### config.mk
export PLATFORM = asap7
export DESIGN_NAME = frame_pixel_source
export DESIGN_NICKNAME = d
export VERILOG_FILES = /design/src/rtl/frame_pixel_source_pkg.sv /design/src/rtl/frame_pixel_source_raster_counter.sv /design/src/rtl/frame_pixel_source.sv
export SDC_FILE = /design/constraint.sdc
export NUM_CORES = 1
export LEC_CHECK = 0
export BUFFER_PORTS_ARGS = -buffer_cell BUFx4_ASAP7_75t_R
export CORE_MARGIN = 1
export CORE_UTILIZATION = 56
export CORNER = TC
export CTS_BUF_LIST = BUFx4_ASAP7_75t_R BUFx8_ASAP7_75t_R BUFx16f_ASAP7_75t_R
export DETAILED_ROUTE_END_ITERATION = 8
export GPL_ROUTABILITY_DRIVEN = 0
export GPL_TIMING_DRIVEN = 1
export PLACE_DENSITY = 0.86
export SLEW_MARGIN = 20
export SYNTH_ARGS = -nofsm -noshare
export SYNTH_HDL_FRONTEND = slang
export SYNTH_SLANG_ARGS = --single-unit
### constraint.sdc
# times in ps, capacitances in fF
create_clock -name clk -period 410 [get_ports clk]
set_input_delay 20.5 -clock clk [delete_from_list [all_inputs] [get_ports clk]]
set_output_delay 20.5 -clock clk [all_outputs]
set_load 0.5 [all_outputs]
### src/rtl/frame_pixel_source_pkg.sv
// Shared image-pipeline definitions: FSM encodings and frame address sizing.
package frame_pixel_source_pkg;

    localparam int FRAME_PIXELS = 640 * 480;
    localparam int ADDR_W       = $clog2(FRAME_PIXELS);
    localparam int COORD_W      = 13;

    typedef enum logic [1:0] {
        ST_IDLE   = 2'd0,
        ST_ACTIVE = 2'd1,
        ST_HBLANK = 2'd2,
        ST_DONE   = 2'd3
    } fps_state_t;

endpackage

### src/rtl/frame_pixel_source_raster_counter.sv
// Raster walker: row/col position plus a linear word address that runs on
// across rows, so no row*LINES multiply is needed.
module raster_counter
    import frame_pixel_source_pkg::*;
#(
    parameter int LINES = 640,
    parameter int ROWS  = 480
) (
    input  logic               clk,
    input  logic               i_rst,
    input  logic               i_clr,
    input  logic               i_adv,
    output logic [COORD_W-1:0] o_row,
    output logic [COORD_W-1:0] o_col,
    output logic [ADDR_W-1:0]  o_addr,
    output logic               o_eol,
    output logic               o_last_row
);

    logic [COORD_W-1:0] r_row;
    logic [COORD_W-1:0] r_col;
    logic [ADDR_W-1:0]  r_addr;
    logic               w_eol;

    assign w_eol      = (r_col == COORD_W'(LINES - 1));
    assign o_eol      = w_eol;
    assign o_last_row = (r_row == COORD_W'(ROWS - 1));
    assign o_row      = r_row;
    assign o_col      = r_col;
    assign o_addr     = r_addr;

    always_ff @(posedge clk) begin
        if (i_rst || i_clr) begin
            r_row  <= '0;
            r_col  <= '0;
            r_addr <= '0;
        end else if (i_adv) begin
            r_addr <= r_addr + ADDR_W'(1);
            if (w_eol) begin
                r_col <= '0;
                r_row <= r_row + COORD_W'(1);
            end else begin
                r_col <= r_col + COORD_W'(1);
            end
        end
    end

endmodule

### src/rtl/frame_pixel_source.sv
// Streams one frame from pixel memory into the processing pipeline,
// with optional horizontal blanking and a pause that stalls memory reads.
module frame_pixel_source
    import frame_pixel_source_pkg::*;
#(
    parameter int LINES       = 640,
    parameter int ROWS        = 480,
    parameter int PIXEL_DEPTH = 8,
    parameter int HBLANK      = 4
) (
    input  logic                     clk,
    input  logic                     reset,
    input  logic                     start,
    input  logic                     pause,
    output logic                     mem_rd,
    output logic [ADDR_W-1:0]        mem_addr,
    input  logic [3*PIXEL_DEPTH-1:0] mem_rdata,
    output logic [PIXEL_DEPTH-1:0]   raw_VGA_R,
    output logic [PIXEL_DEPTH-1:0]   raw_VGA_G,
    output logic [PIXEL_DEPTH-1:0]   raw_VGA_B,
    output logic [COORD_W-1:0]       row,
    output logic [COORD_W-1:0]       col,
    output logic                     valid_o,
    output logic                     busy,
    output logic                     frame_done
);

    localparam int HB_W = (HBLANK > 1) ? $clog2(HBLANK) : 1;

    fps_state_t               r_state;
    logic [HB_W-1:0]          r_hb;
    logic                     r_frame_done;
    logic                     r_valid;
    logic [COORD_W-1:0]       r_row;
    logic [COORD_W-1:0]       r_col;
    logic [3*PIXEL_DEPTH-1:0] r_pix;

    logic                     w_rd;
    logic                     w_clr;
    logic                     w_eol;
    logic                     w_last_row;
    logic [COORD_W-1:0]       w_cnt_row;
    logic [COORD_W-1:0]       w_cnt_col;
    logic [ADDR_W-1:0]        w_cnt_addr;
    logic [3*PIXEL_DEPTH-1:0] w_pix;

    assign w_rd  = (r_state == ST_ACTIVE) && !pause;
    assign w_clr = (r_state == ST_IDLE) && start;

    raster_counter #(
        .LINES (LINES),
        .ROWS  (ROWS)
    ) u_cnt (
        .clk        (clk),
        .i_rst      (reset),
        .i_clr      (w_clr),
        .i_adv      (w_rd),
        .o_row      (w_cnt_row),
        .o_col      (w_cnt_col),
        .o_addr     (w_cnt_addr),
        .o_eol      (w_eol),
        .o_last_row (w_last_row)
    );

    always_ff @(posedge clk) begin
        if (reset) begin
            r_state      <= ST_IDLE;
            r_hb         <= '0;
            r_frame_done <= 1'b0;
        end else begin
            r_frame_done <= 1'b0;
            unique case (r_state)
                ST_IDLE: begin
                    if (start) r_state <= ST_ACTIVE;
                end
                ST_ACTIVE: begin
                    if (w_rd && w_eol) begin
                        if (w_last_row) begin
                            r_state      <= ST_DONE;
                            r_frame_done <= 1'b1;
                        end else if (HBLANK != 0) begin
                            r_state <= ST_HBLANK;
                            r_hb    <= '0;
                        end
                    end
                end
                ST_HBLANK: begin
                    if (r_hb == HB_W'(HBLANK - 1)) r_state <= ST_ACTIVE;
                    else r_hb <= r_hb + HB_W'(1);
                end
                ST_DONE: begin
                    r_state <= ST_IDLE;
                end
            endcase
        end
    end

    // Read data lands one cycle after mem_rd, aligned with valid_o.
    always_ff @(posedge clk) begin
        if (reset) begin
            r_valid <= 1'b0;
            r_row   <= '0;
            r_col   <= '0;
            r_pix   <= '0;
        end else begin
            r_valid <= w_rd;
            if (w_rd) begin
                r_row <= w_cnt_row;
                r_col <= w_cnt_col;
            end
            if (r_valid) r_pix <= mem_rdata;
        end
    end

    assign w_pix      = r_valid ? mem_rdata : r_pix;
    assign raw_VGA_R  = w_pix[3*PIXEL_DEPTH-1:2*PIXEL_DEPTH];
    assign raw_VGA_G  = w_pix[2*PIXEL_DEPTH-1:PIXEL_DEPTH];
    assign raw_VGA_B  = w_pix[PIXEL_DEPTH-1:0];
    assign mem_rd     = w_rd;
    assign mem_addr   = w_cnt_addr;
    assign row        = r_row;
    assign col        = r_col;
    assign valid_o    = r_valid;
    assign busy       = (r_state != ST_IDLE);
    assign frame_done = r_frame_done;

endmodule

==> results.yml, run 1 <==
worst_hold_path:
  min_path_type: "input port to flop"
  hold_depth: 4
worst_setup_path:
  path_class: "flop to output pin"
  max_stage_delay_ps: 71
  worst_setup_path_end_kind: "output pin"
  worstPathArrival_ps: 353
  critPathBufInv: 4
  cpLargestDelayFamily: "buffers and inverters"
  cp_num_cells: 5
  worstPathMaxFanout: 27
  r2r_cells: 5
  startpoint_type: "flop"
  cp_data_required_time_ps: 390
  crit_chain: "INVx1, OR3x1, INVx2, BUFx3, BUFx4"
  worst_path_max_delay_cell: "OR3x1"
routing:
  num_vias: 4504
  wirelength_um: 1169
  drtIter0Drc: 117
  wl_per_cell_um: 1.709
  via_per_inst: 6.585
  drc: 0
  dr.pass1.iters: 4
  antenna_left: 0
clock_tree:
  cts_buffers: 9
  cts_buffer_depth: 2
  htree_levels: 3
  clkSinkCount: 101
  post-cts-setup-buffer-count: 0
  cts.clk_slew.worst_paths_ps: 28
  clk_latency_ps: 66
  ctsRootBufferMaster: "BUFx4"
  cts_tree: "built"
placed_design:
  hpwl_um: 842.3
  port_buffers: 100
cells_and_area:
  area.growth.synth_to_final_pct: 22.28
  fin_util_pct: 70.07
  drive_gt1_share_pct: 41.91
  fin_nets: 630
  n_antenna_cell: 0
die:
  core_area_sq_um: 112.6
  fp.dieArea_sq_um: 162.1
  placementRows: 39
  dieWidth_um: 12.73
  die_h_um: 12.73
  initial_core_util_pct: 57.30
  ios: 101
pwr:
  p_sw_share_pct: 22.90
  power_frac_clock_pct: 31.2
  cellPowerDensity_nw_per_um2: 6614
  power.leakage_nw: 80.77
  switchingPower_mw: 0.1195
  internal_power_mw: 0.4022
  p_comb_share_pct: 10.9
  p_seq_share_pct: 57.9
  ir_drop_mv: 3.444
  p_total_mw: 0.5218
synthesis:
  ys.flop_type: "DFFHQNx1"
  ys_ff_latch: 101
  synth-warning-count: 1
  synth_top_area_share_pct: 45.65
  syn-cell-area_sq_um: 64.52
  synthCells: 490
  yosysSeqAreaShare_pct: 45.65
  syn-num-nets: 518
  synth.distinct_cells: 25
  async_flop_share_pct: 0
  synth_area_leaders: "DFFHQNx1 46%, NAND2x1 9.8%, OAI21x1 5.6%"
  yosysTopAreaCell: "DFFHQNx1"
  avgSynthCellArea_sq_um: 0.1317
sta:
  finalCritPeriodShare_pct: 91.20
  hold_viol_final: 0
  max_freq_mhz: 2674
  fin_crit_ps: 373.9
  setup_tns_ps: 0
  skew_ps: 4.616
  rsz0062_at_grt: "no"
  tightest_slew_ps: 177.7
  finalSetupViolCount: 0
  final_max_slew_viol_count: 0
  slew-limit-headroom_pct: 44.47
global_routing:
  grt_max_degree: 50
  grt_usage_pct: 8.804
  grt_pass1_vias: 4153
  grt_pass1_wl_um: 1900
  grt_overflow: 0
flow_run:
  cap_violations: 0
status:
  status: "complete, no violations"
-- cells by family after synthesis --
| family | share of synthesized area, % |
|---|---|
| AND/OR/NAND/NOR | 29.31 |
| AO/OA/AOI/OAI | 13.31 |
| buffers and inverters | 7.751 |
| XOR/XNOR | 3.977 |
| flip-flops | 45.65 |
-- power by group through the flow --
| stage | logic [mW] | clock network (mW) | registers [mW] |
|---|---|---|---|
| global route | 0.0597 | 0.173 | 0.302 |
| global placement | 0.0521 | 0 | 0.315 |
| finish | 0.0567 | 0.163 | 0.302 |
| detailed placement | 0.0526 | 0 | 0.315 |
| CTS | 0.0568 | 0.165 | 0.302 |
| floorplan | 0.0300 | 0 | 0.314 |
-- path summary, 6_finish.rpt --
check	end	slack, ps	start
setup reg to reg	u_cnt.o_row[10]	69	u_cnt.o_col[1]
hold / removal	frame_done	3	reset
setup / recovery	mem_rd	36	r_state[1]
hold reg to reg	r_pix[17]	66	r_pix[17]
-- layer usage --
layer / GRT usage (%) / share of wire (%) / wire [um] / up-vias
M1: - / - / - / 1841
M6: 0 / 0 / 0 / 0
M5: 2.547 / 2.7 / 32 / 0
M4: 2.881 / 8.5 / 99 / 55
M7: 0 / 0 / 0 / -
M3: 17.54 / 50 / 585 / 242
M2: 20.11 / 39 / 451 / 2366
-- placed cells by master (no fill, tap or decap), types with 4 or more instances in the layout --
master      n
XNOR2x2     9
OA211x2    30
BUFx2      27
OAI21x1    31
OA21x2      5
OR5x1      18
XOR2x2      7
OR2x2      11
DFFHQNx1  101
INVx2       4
NAND2x1    72
OR4x1      12
INVx1      58
AND3x1     23
NOR2x1      6
OR3x1      21
BUFx4     110
AND2x2     40
AO21x1      4
BUFx3       4
-- per-stage QoR --
step / instance area [sq um] / instances / setup WS [ps] / hold slack [ps]
floorplan: 64.52 / 490 / 99.37 / 42.99
global placement: 75.20 / 642 / 80.40 / 49.97
detailed placement: 75.20 / 642 / 71.90 / 50.35
CTS: 78.75 / 682 / 34.91 / 0.8181
global route: 78.89 / 684 / 21.98 / 1.013
finish: 78.89 / 684 / 36.09 / 2.765
-- synthesized netlist by cell type, types with 6 or more instances --
cell type and instances:
OR4x1 12, OR3x1 21, OA211x2 30, XNOR2x2 9
XOR2x2 7, AND2x2 40, NOR2x1 6, OR5x1 18
OAI21x1 31, NAND2x1 72, OR2x2 11, BUFx2 28
AND3x1 23, DFFHQNx1 101, INVx1 59
-- layout make-up --
cell class / instances / area (sq um)
Clock buffer: 12 / 1.516
Clock inverter: 3 / 0.2041
Fill cell: 528 / 33.69
Inverter: 61 / 2.712
Multi-Input combinational cell: 297 / 30.06
Sequential cell: 101 / 29.45
Tap cell: 78 / 2.274
Timing Repair Buffer: 132 / 12.67
-- tightest hold or removal path, cell delays in order --
cell and delay [ps]:
BUFx2 13, BUFx4 25, OR5x1 19, INVx1 7
-- flip-flops by register name (all words and copies together) (netlist names), 2 cells and up --
name          count
r_state           2
u_cnt.o_row      13
col              13
row              13
r_hb              2
u_cnt.o_addr     19
u_cnt.o_col      13
r_pix            24
-- what timing repair did --
| action | CTS | global route |
|---|---|---|
| resized for setup | 0 | 0 |
| endpoints found under the hold margin | 28 | 2 |
| hold buffers | 25 | 2 |
No activity file was read; power rests on OpenSTA's default activity.
==> inputs of run 2 (changes only) <==
--- a/config.mk
+++ b/config.mk
@@ -7,13 +7,13 @@
 export LEC_CHECK = 0
 export BUFFER_PORTS_ARGS = -buffer_cell BUFx4_ASAP7_75t_R
 export CORE_MARGIN = 1
-export CORE_UTILIZATION = 56
+export CORE_UTILIZATION = 50
 export CORNER = TC
 export CTS_BUF_LIST = BUFx4_ASAP7_75t_R BUFx8_ASAP7_75t_R BUFx16f_ASAP7_75t_R
 export DETAILED_ROUTE_END_ITERATION = 8
 export GPL_ROUTABILITY_DRIVEN = 0
 export GPL_TIMING_DRIVEN = 1
-export PLACE_DENSITY = 0.86
+export PLACE_DENSITY = 0.75
 export SLEW_MARGIN = 20
 export SYNTH_ARGS = -nofsm -noshare
 export SYNTH_HDL_FRONTEND = slang
==> run 2 against run 1 <==
  * Sequential share of layout area rose by 0.055 points
  * Clock power fell by 9%
  * Combinational power barely moved
  * Critical endpoint unchanged
  * Clock skew fell by 0.72 ps
  * Power fell by 2.7%
  * First-iteration DRC count rose by 3.4%
==> results.yml, run 2 (synthesis gave the netlist of run 1 again) <==
status:
  status: "complete, no violations"
cells_and_area:
  fin_nets: 629
  n_antenna_cell: 0
  regArea_sq_um: 29.45
  drive_gt1_share_pct: 41.82
  stdcell_area_sq_um: 78.78
  final_cell_mix: "112 x BUFx4, 101 x DFFHQNx1, 72 x NAND2x1"
  final_common_cell: "BUFx4"
  regMostFlops: "r_pix"
  largest_register_ff_count: 24
  multi_input_area_sq_um: 30.06
  fin_util_pct: 63.05
  nFillCells: 629
  area.growth.synth_to_final_pct: 22.10
worst_hold_path:
  min_path_type: "input port to flop"
routing:
  antenna_left: 0
  drc: 0
  drtIter0Drc: 121
  via_per_inst: 6.415
  wirelength_um: 1142
  wl_per_cell_um: 1.662
  num_vias: 4407
  dr.pass1.iters: 3
clock_tree:
  clkSinkCount: 101
  clk_latency_ps: 65
  cts_buffers: 9
  cts.clk_slew.worst_paths_ps: 27
  post-cts-setup-buffer-count: 0
  cts_buffer_depth: 2
  cts_tree: "built"
  ctsRootBufferMaster: "BUFx4"
  htree_levels: 3
pwr:
  p_total_mw: 0.5078
  cellPowerDensity_nw_per_um2: 6446
  p_comb_share_pct: 11.1
  ir_drop_mv: 5.163
  internal_power_mw: 0.3930
  p_sw_share_pct: 22.60
  power.leakage_nw: 80.40
  p_seq_share_pct: 59.5
  power_frac_clock_pct: 29.4
  switchingPower_mw: 0.1147
die:
  die_h_um: 13.36
  initial_core_util_pct: 51.64
  dieWidth_um: 13.36
  ios: 101
  placementRows: 41
  core_area_sq_um: 124.9
  fp.dieArea_sq_um: 178.5
placed_design:
  dpl_cell_area_sq_um: 75.29
  hpwl_um: 816.2
  port_buffers: 100
global_routing:
  grt_max_degree: 50
  grt_pass1_vias: 4201
  grt_pass1_wl_um: 1907
  grt_usage_pct: 8.095
  grt_overflow: 0
sta:
  max_freq_mhz: 2651
  fin_crit_ps: 377.3
  skew_ps: 3.896
  final_max_slew_viol_count: 0
  slew-limit-headroom_pct: 48.91
  tightest_slew_ps: 163.5
  setup_tns_ps: 0
  finalSetupViolCount: 0
  finalCritPeriodShare_pct: 92.01
  holdWs_ps: 4.744
  hold_viol_final: 0
  rsz0062_at_grt: "no"
worst_setup_path:
  path_class: "flop to output pin"
  worst_setup_path_end_kind: "output pin"
  worstPathArrival_ps: 357
  reg2reg_slack_ps: 73
  cp_data_required_time_ps: 390
  worstPathMaxFanout: 43
  crit_chain: "INVx1, OR3x1, INVx2, BUFx6f, BUFx4"
  worst_path_max_delay_cell: "DFFHQNx1"
  startpoint_type: "flop"
  max_stage_delay_ps: 69
flow_run:
  cap_violations: 0
[run 2: cell count changes in the layout (fill, tap and decap cells not counted), sizes merged]
cell / delta
INV: -1
[run 2: repair_timing]
item | in CTS | in global routing
gates resized for setup | 0 | 0
hold endpoints to repair | 30 | 0
hold buffers | 27 | 0
[run 2: worst paths after layout]
path | to | start | cells past startpoint
worst max-delay path | mem_rd | r_state[1] | 5
worst min-delay path | frame_done | reset | 4
worst max register to register | u_cnt.o_row[10] | u_cnt.o_col[1] | 5
worst min register to register | r_hb[0] | r_hb[0] | 1
[run 2: stage by stage]
step | instances | setup WS [ps]
2_1_floorplan | 490 | 99.37
3_3_place_gp | 645 | 79.74
3_5_place_dp | 645 | 74.77
4_1_cts | 687 | 38.34
5_1_grt | 687 | 17.32
6_report | 687 | 32.74
[run 2: worst max-delay path, delay by kind of cell (launching register included)]
kind / cells / cell delay, ps
buffers and inverters: 4 / 141
DFF: 1 / 69
and+or+nand+nor: 1 / 69
[run 2: cell type report]
| type | instances | share of cell area, % |
|---|---|---|
| Timing Repair Buffer | 131 | 16.05 |
| Inverter | 61 | 3.443 |
| Sequential cell | 101 | 37.39 |
| Multi-Input combinational cell | 297 | 38.16 |
| Tap cell | 82 | 3.035 |
| Clock buffer | 13 | 1.777 |
| Clock inverter | 2 | 0.1481 |
[run 2: power by group through the flow]
| stage | combinational, mW | sequential, mW | clock (mW) |
|---|---|---|---|
| 3_3_place_gp | 0.0523 | 0.315 | 0 |
| 5_1_grt | 0.0597 | 0.302 | 0.161 |
| 2_1_floorplan | 0.0300 | 0.314 | 0 |
| 6_report | 0.0565 | 0.302 | 0.149 |
| 4_1_cts | 0.0571 | 0.302 | 0.153 |
| 3_5_place_dp | 0.0525 | 0.315 | 0 |
[run 2: per-layer routing]
metal	vias up	global-route usage, %	part of all wire [%]	wire length (um)
M6	0	0	0	0
M3	224	15.17	46	524
M7	-	0	0	0
M5	0	3.177	4.1	47
M4	53	2.909	7.4	84
M1	1839	-	-	-
M2	2291	18.64	43	486
==> inputs of run 3 (changes only) <==
--- a/config.mk
+++ b/config.mk
@@ -13,7 +13,7 @@
 export DETAILED_ROUTE_END_ITERATION = 8
 export GPL_ROUTABILITY_DRIVEN = 0
 export GPL_TIMING_DRIVEN = 1
-export PLACE_DENSITY = 0.75
+export PLACE_DENSITY = 0.74
 export SLEW_MARGIN = 20
 export SYNTH_ARGS = -nofsm -noshare
 export SYNTH_HDL_FRONTEND = slang
==> constraint.sdc (replaced) <==
# times in ps, capacitances in fF
create_clock -name clk -period 405 [get_ports clk]
set_input_delay 20.25 -clock clk [delete_from_list [all_inputs] [get_ports clk]]
set_output_delay 20.25 -clock clk [all_outputs]
set_load 0.5 [all_outputs]
==> run 3 against run 2 <==
  * Utilization grew 0.058 points
  * Largest cell class unchanged
  * Clock skew rose by 1.0 ps
  * Sequential power is 1% higher
  * Sequential cell count is the same
  * Clock power is essentially flat
  * Sequential share of layout area hardly changed
  * Highest routed layer unchanged
  * Via count fell by 0.20%
  * Critical path type unchanged
  * Routed wire length up 1.4%
  * Power rose by 1.3%
==> results.yml, run 3 (synthesis gave the netlist of run 1 again) <==
placed_design:
  hpwl_um: 832.6
  dpl_cell_area_sq_um: 75.32
  port_buffers: 100
  dp_cells: 646
cells_and_area:
  drive_gt1_share_pct: 41.91
  fin_cells: 688
  n_antenna_cell: 0
  fin_nets: 631
  final_cell_mix: "110 x BUFx4, 101 x DFFHQNx1, 72 x NAND2x1"
  area.growth.synth_to_final_pct: 22.22
  final_common_cell: "BUFx4"
  fin_util_pct: 63.11
  largest_register_ff_count: 24
  regMostFlops: "r_pix"
  stdcell_area_sq_um: 78.85
routing:
  drtIter0Drc: 81
  num_vias: 4398
  drc: 0
  wl_per_cell_um: 1.683
  wl_m3_um: 545
  antenna_left: 0
  dr_wl_m4_um: 92
  top_layer_used: "M5"
  wirelength_um: 1158
  m2_length_um: 487
  dr.pass1.iters: 3
  via_per_inst: 6.392
die:
  fp.dieArea_sq_um: 178.5
  placementRows: 41
  ios: 101
  dieWidth_um: 13.36
  initial_core_util_pct: 51.64
  die_h_um: 13.36
  core_area_sq_um: 124.9
clock_tree:
  htree_levels: 3
  cts_buffer_depth: 2
  ctsRootBufferMaster: "BUFx4"
  cts_tree: "built"
  cts-resized-gates: 0
  clkSinkCount: 101
  cts_buffers: 9
  cts.clk_slew.worst_paths_ps: 28
  post-cts-setup-buffer-count: 0
  ctsHoldBuffers: 26
  clk_latency_ps: 65
status:
  status: "complete, no violations"
flow_run:
  cap_violations: 0
worst_setup_path:
  r2r_cells: 5
  r2r_start: "u_cnt.o_col[1]"
  worstPathMaxFanout: 27
  worstPathArrival_ps: 363
  crit_chain: "INVx1, OR3x1, INVx2, BUFx3, BUFx4"
  worst_path_max_delay_cell: "OR3x1"
  worstSetupStartpoint: "r_state[1]"
  cp_data_required_time_ps: 385
  max_stage_delay_ps: 73
  startpoint_type: "flop"
  worst_setup_path_end_kind: "output pin"
  path_class: "flop to output pin"
worst_hold_path:
  hold_start: "pause"
  min_path_type: "input port to flop"
  hold_depth: 4
sta:
  max_freq_mhz: 2609
  slew-limit-headroom_pct: 48.97
  hold_viol_final: 0
  finalSetupViolCount: 0
  tightest_slew_ps: 163.3
  setup_tns_ps: 0
  rsz0062_at_grt: "no"
  final_max_slew_viol_count: 0
  skew_ps: 4.910
  fin_crit_ps: 383.3
  finalCritPeriodShare_pct: 94.64
pwr:
  power.leakage_nw: 80.46
  cellPowerDensity_nw_per_um2: 6524
  p_total_mw: 0.5144
  ir_drop_mv: 4.214
global_routing:
  grt_overflow: 0
  grt_usage_pct: 8.115
  grt_pass1_vias: 4215
  grt_max_degree: 50
  grt_pass1_wl_um: 1931
-- run 3: cell types whose count changed in the layout (fill, tap and decap cells not counted) --
cell,previous run,this run
BUFx2,27,28
BUFx3,2,4
BUFx6f,2,1
BUFx4,112,110
BUFx8,1,2
-- run 3: path summary, 6_finish.rpt --
kind / to / slack, ps
max: mem_rd / 22
max reg2reg: u_cnt.o_row[10] / 69
min: col[3] / 12
min reg2reg: r_pix[19] / 66
-- run 3: cell type report --
| type | instances | area [sq um] |
|---|---|---|
| fillers | 667 | 46.09 |
| multi-input cells | 297 | 30.06 |
| flip-flops and latches | 101 | 29.45 |
| repair buffers | 133 | 12.74 |
| inverters | 61 | 2.712 |
| well taps | 82 | 2.391 |
| clock buffers | 12 | 1.371 |
| clock inverters | 2 | 0.1166 |
-- run 3: where the power goes --
part / total (mW) / internal, mW / switching, mW
Sequential: 0.306 / 0.302 / 0.00324
Combinational: 0.0573 / 0.0328 / 0.0245
Clock: 0.151 / 0.0623 / 0.0891
Total: 0.514 / 0.398 / 0.117
-- run 3: critical path, delay by kind of cell (launching register included) --
| family | cells | cell delay, ps |
|---|---|---|
| and+or+nand+nor | 1 | 73 |
| DFF | 1 | 69 |
| buffers and inverters | 4 | 144 |
-- run 3: per-layer routing --
layer	vias up	GRT usage, %
M3	189	15.90
M4	47	3.177
M2	2320	18.61
M5	0	2.087
M1	1842	-
M7	-	0
M6	0	0
-- run 3: per-stage QoR --
stage | hold slack, ps | worst slack (ps)
2_1_floorplan | 42.74 | 94.37
3_3_place_gp | 49.76 | 74.33
3_5_place_dp | 50.17 | 70.52
4_1_cts | 0.9575 | 25.51
5_1_grt | 8.523 | 2.747
6_report | 11.95 | 21.72
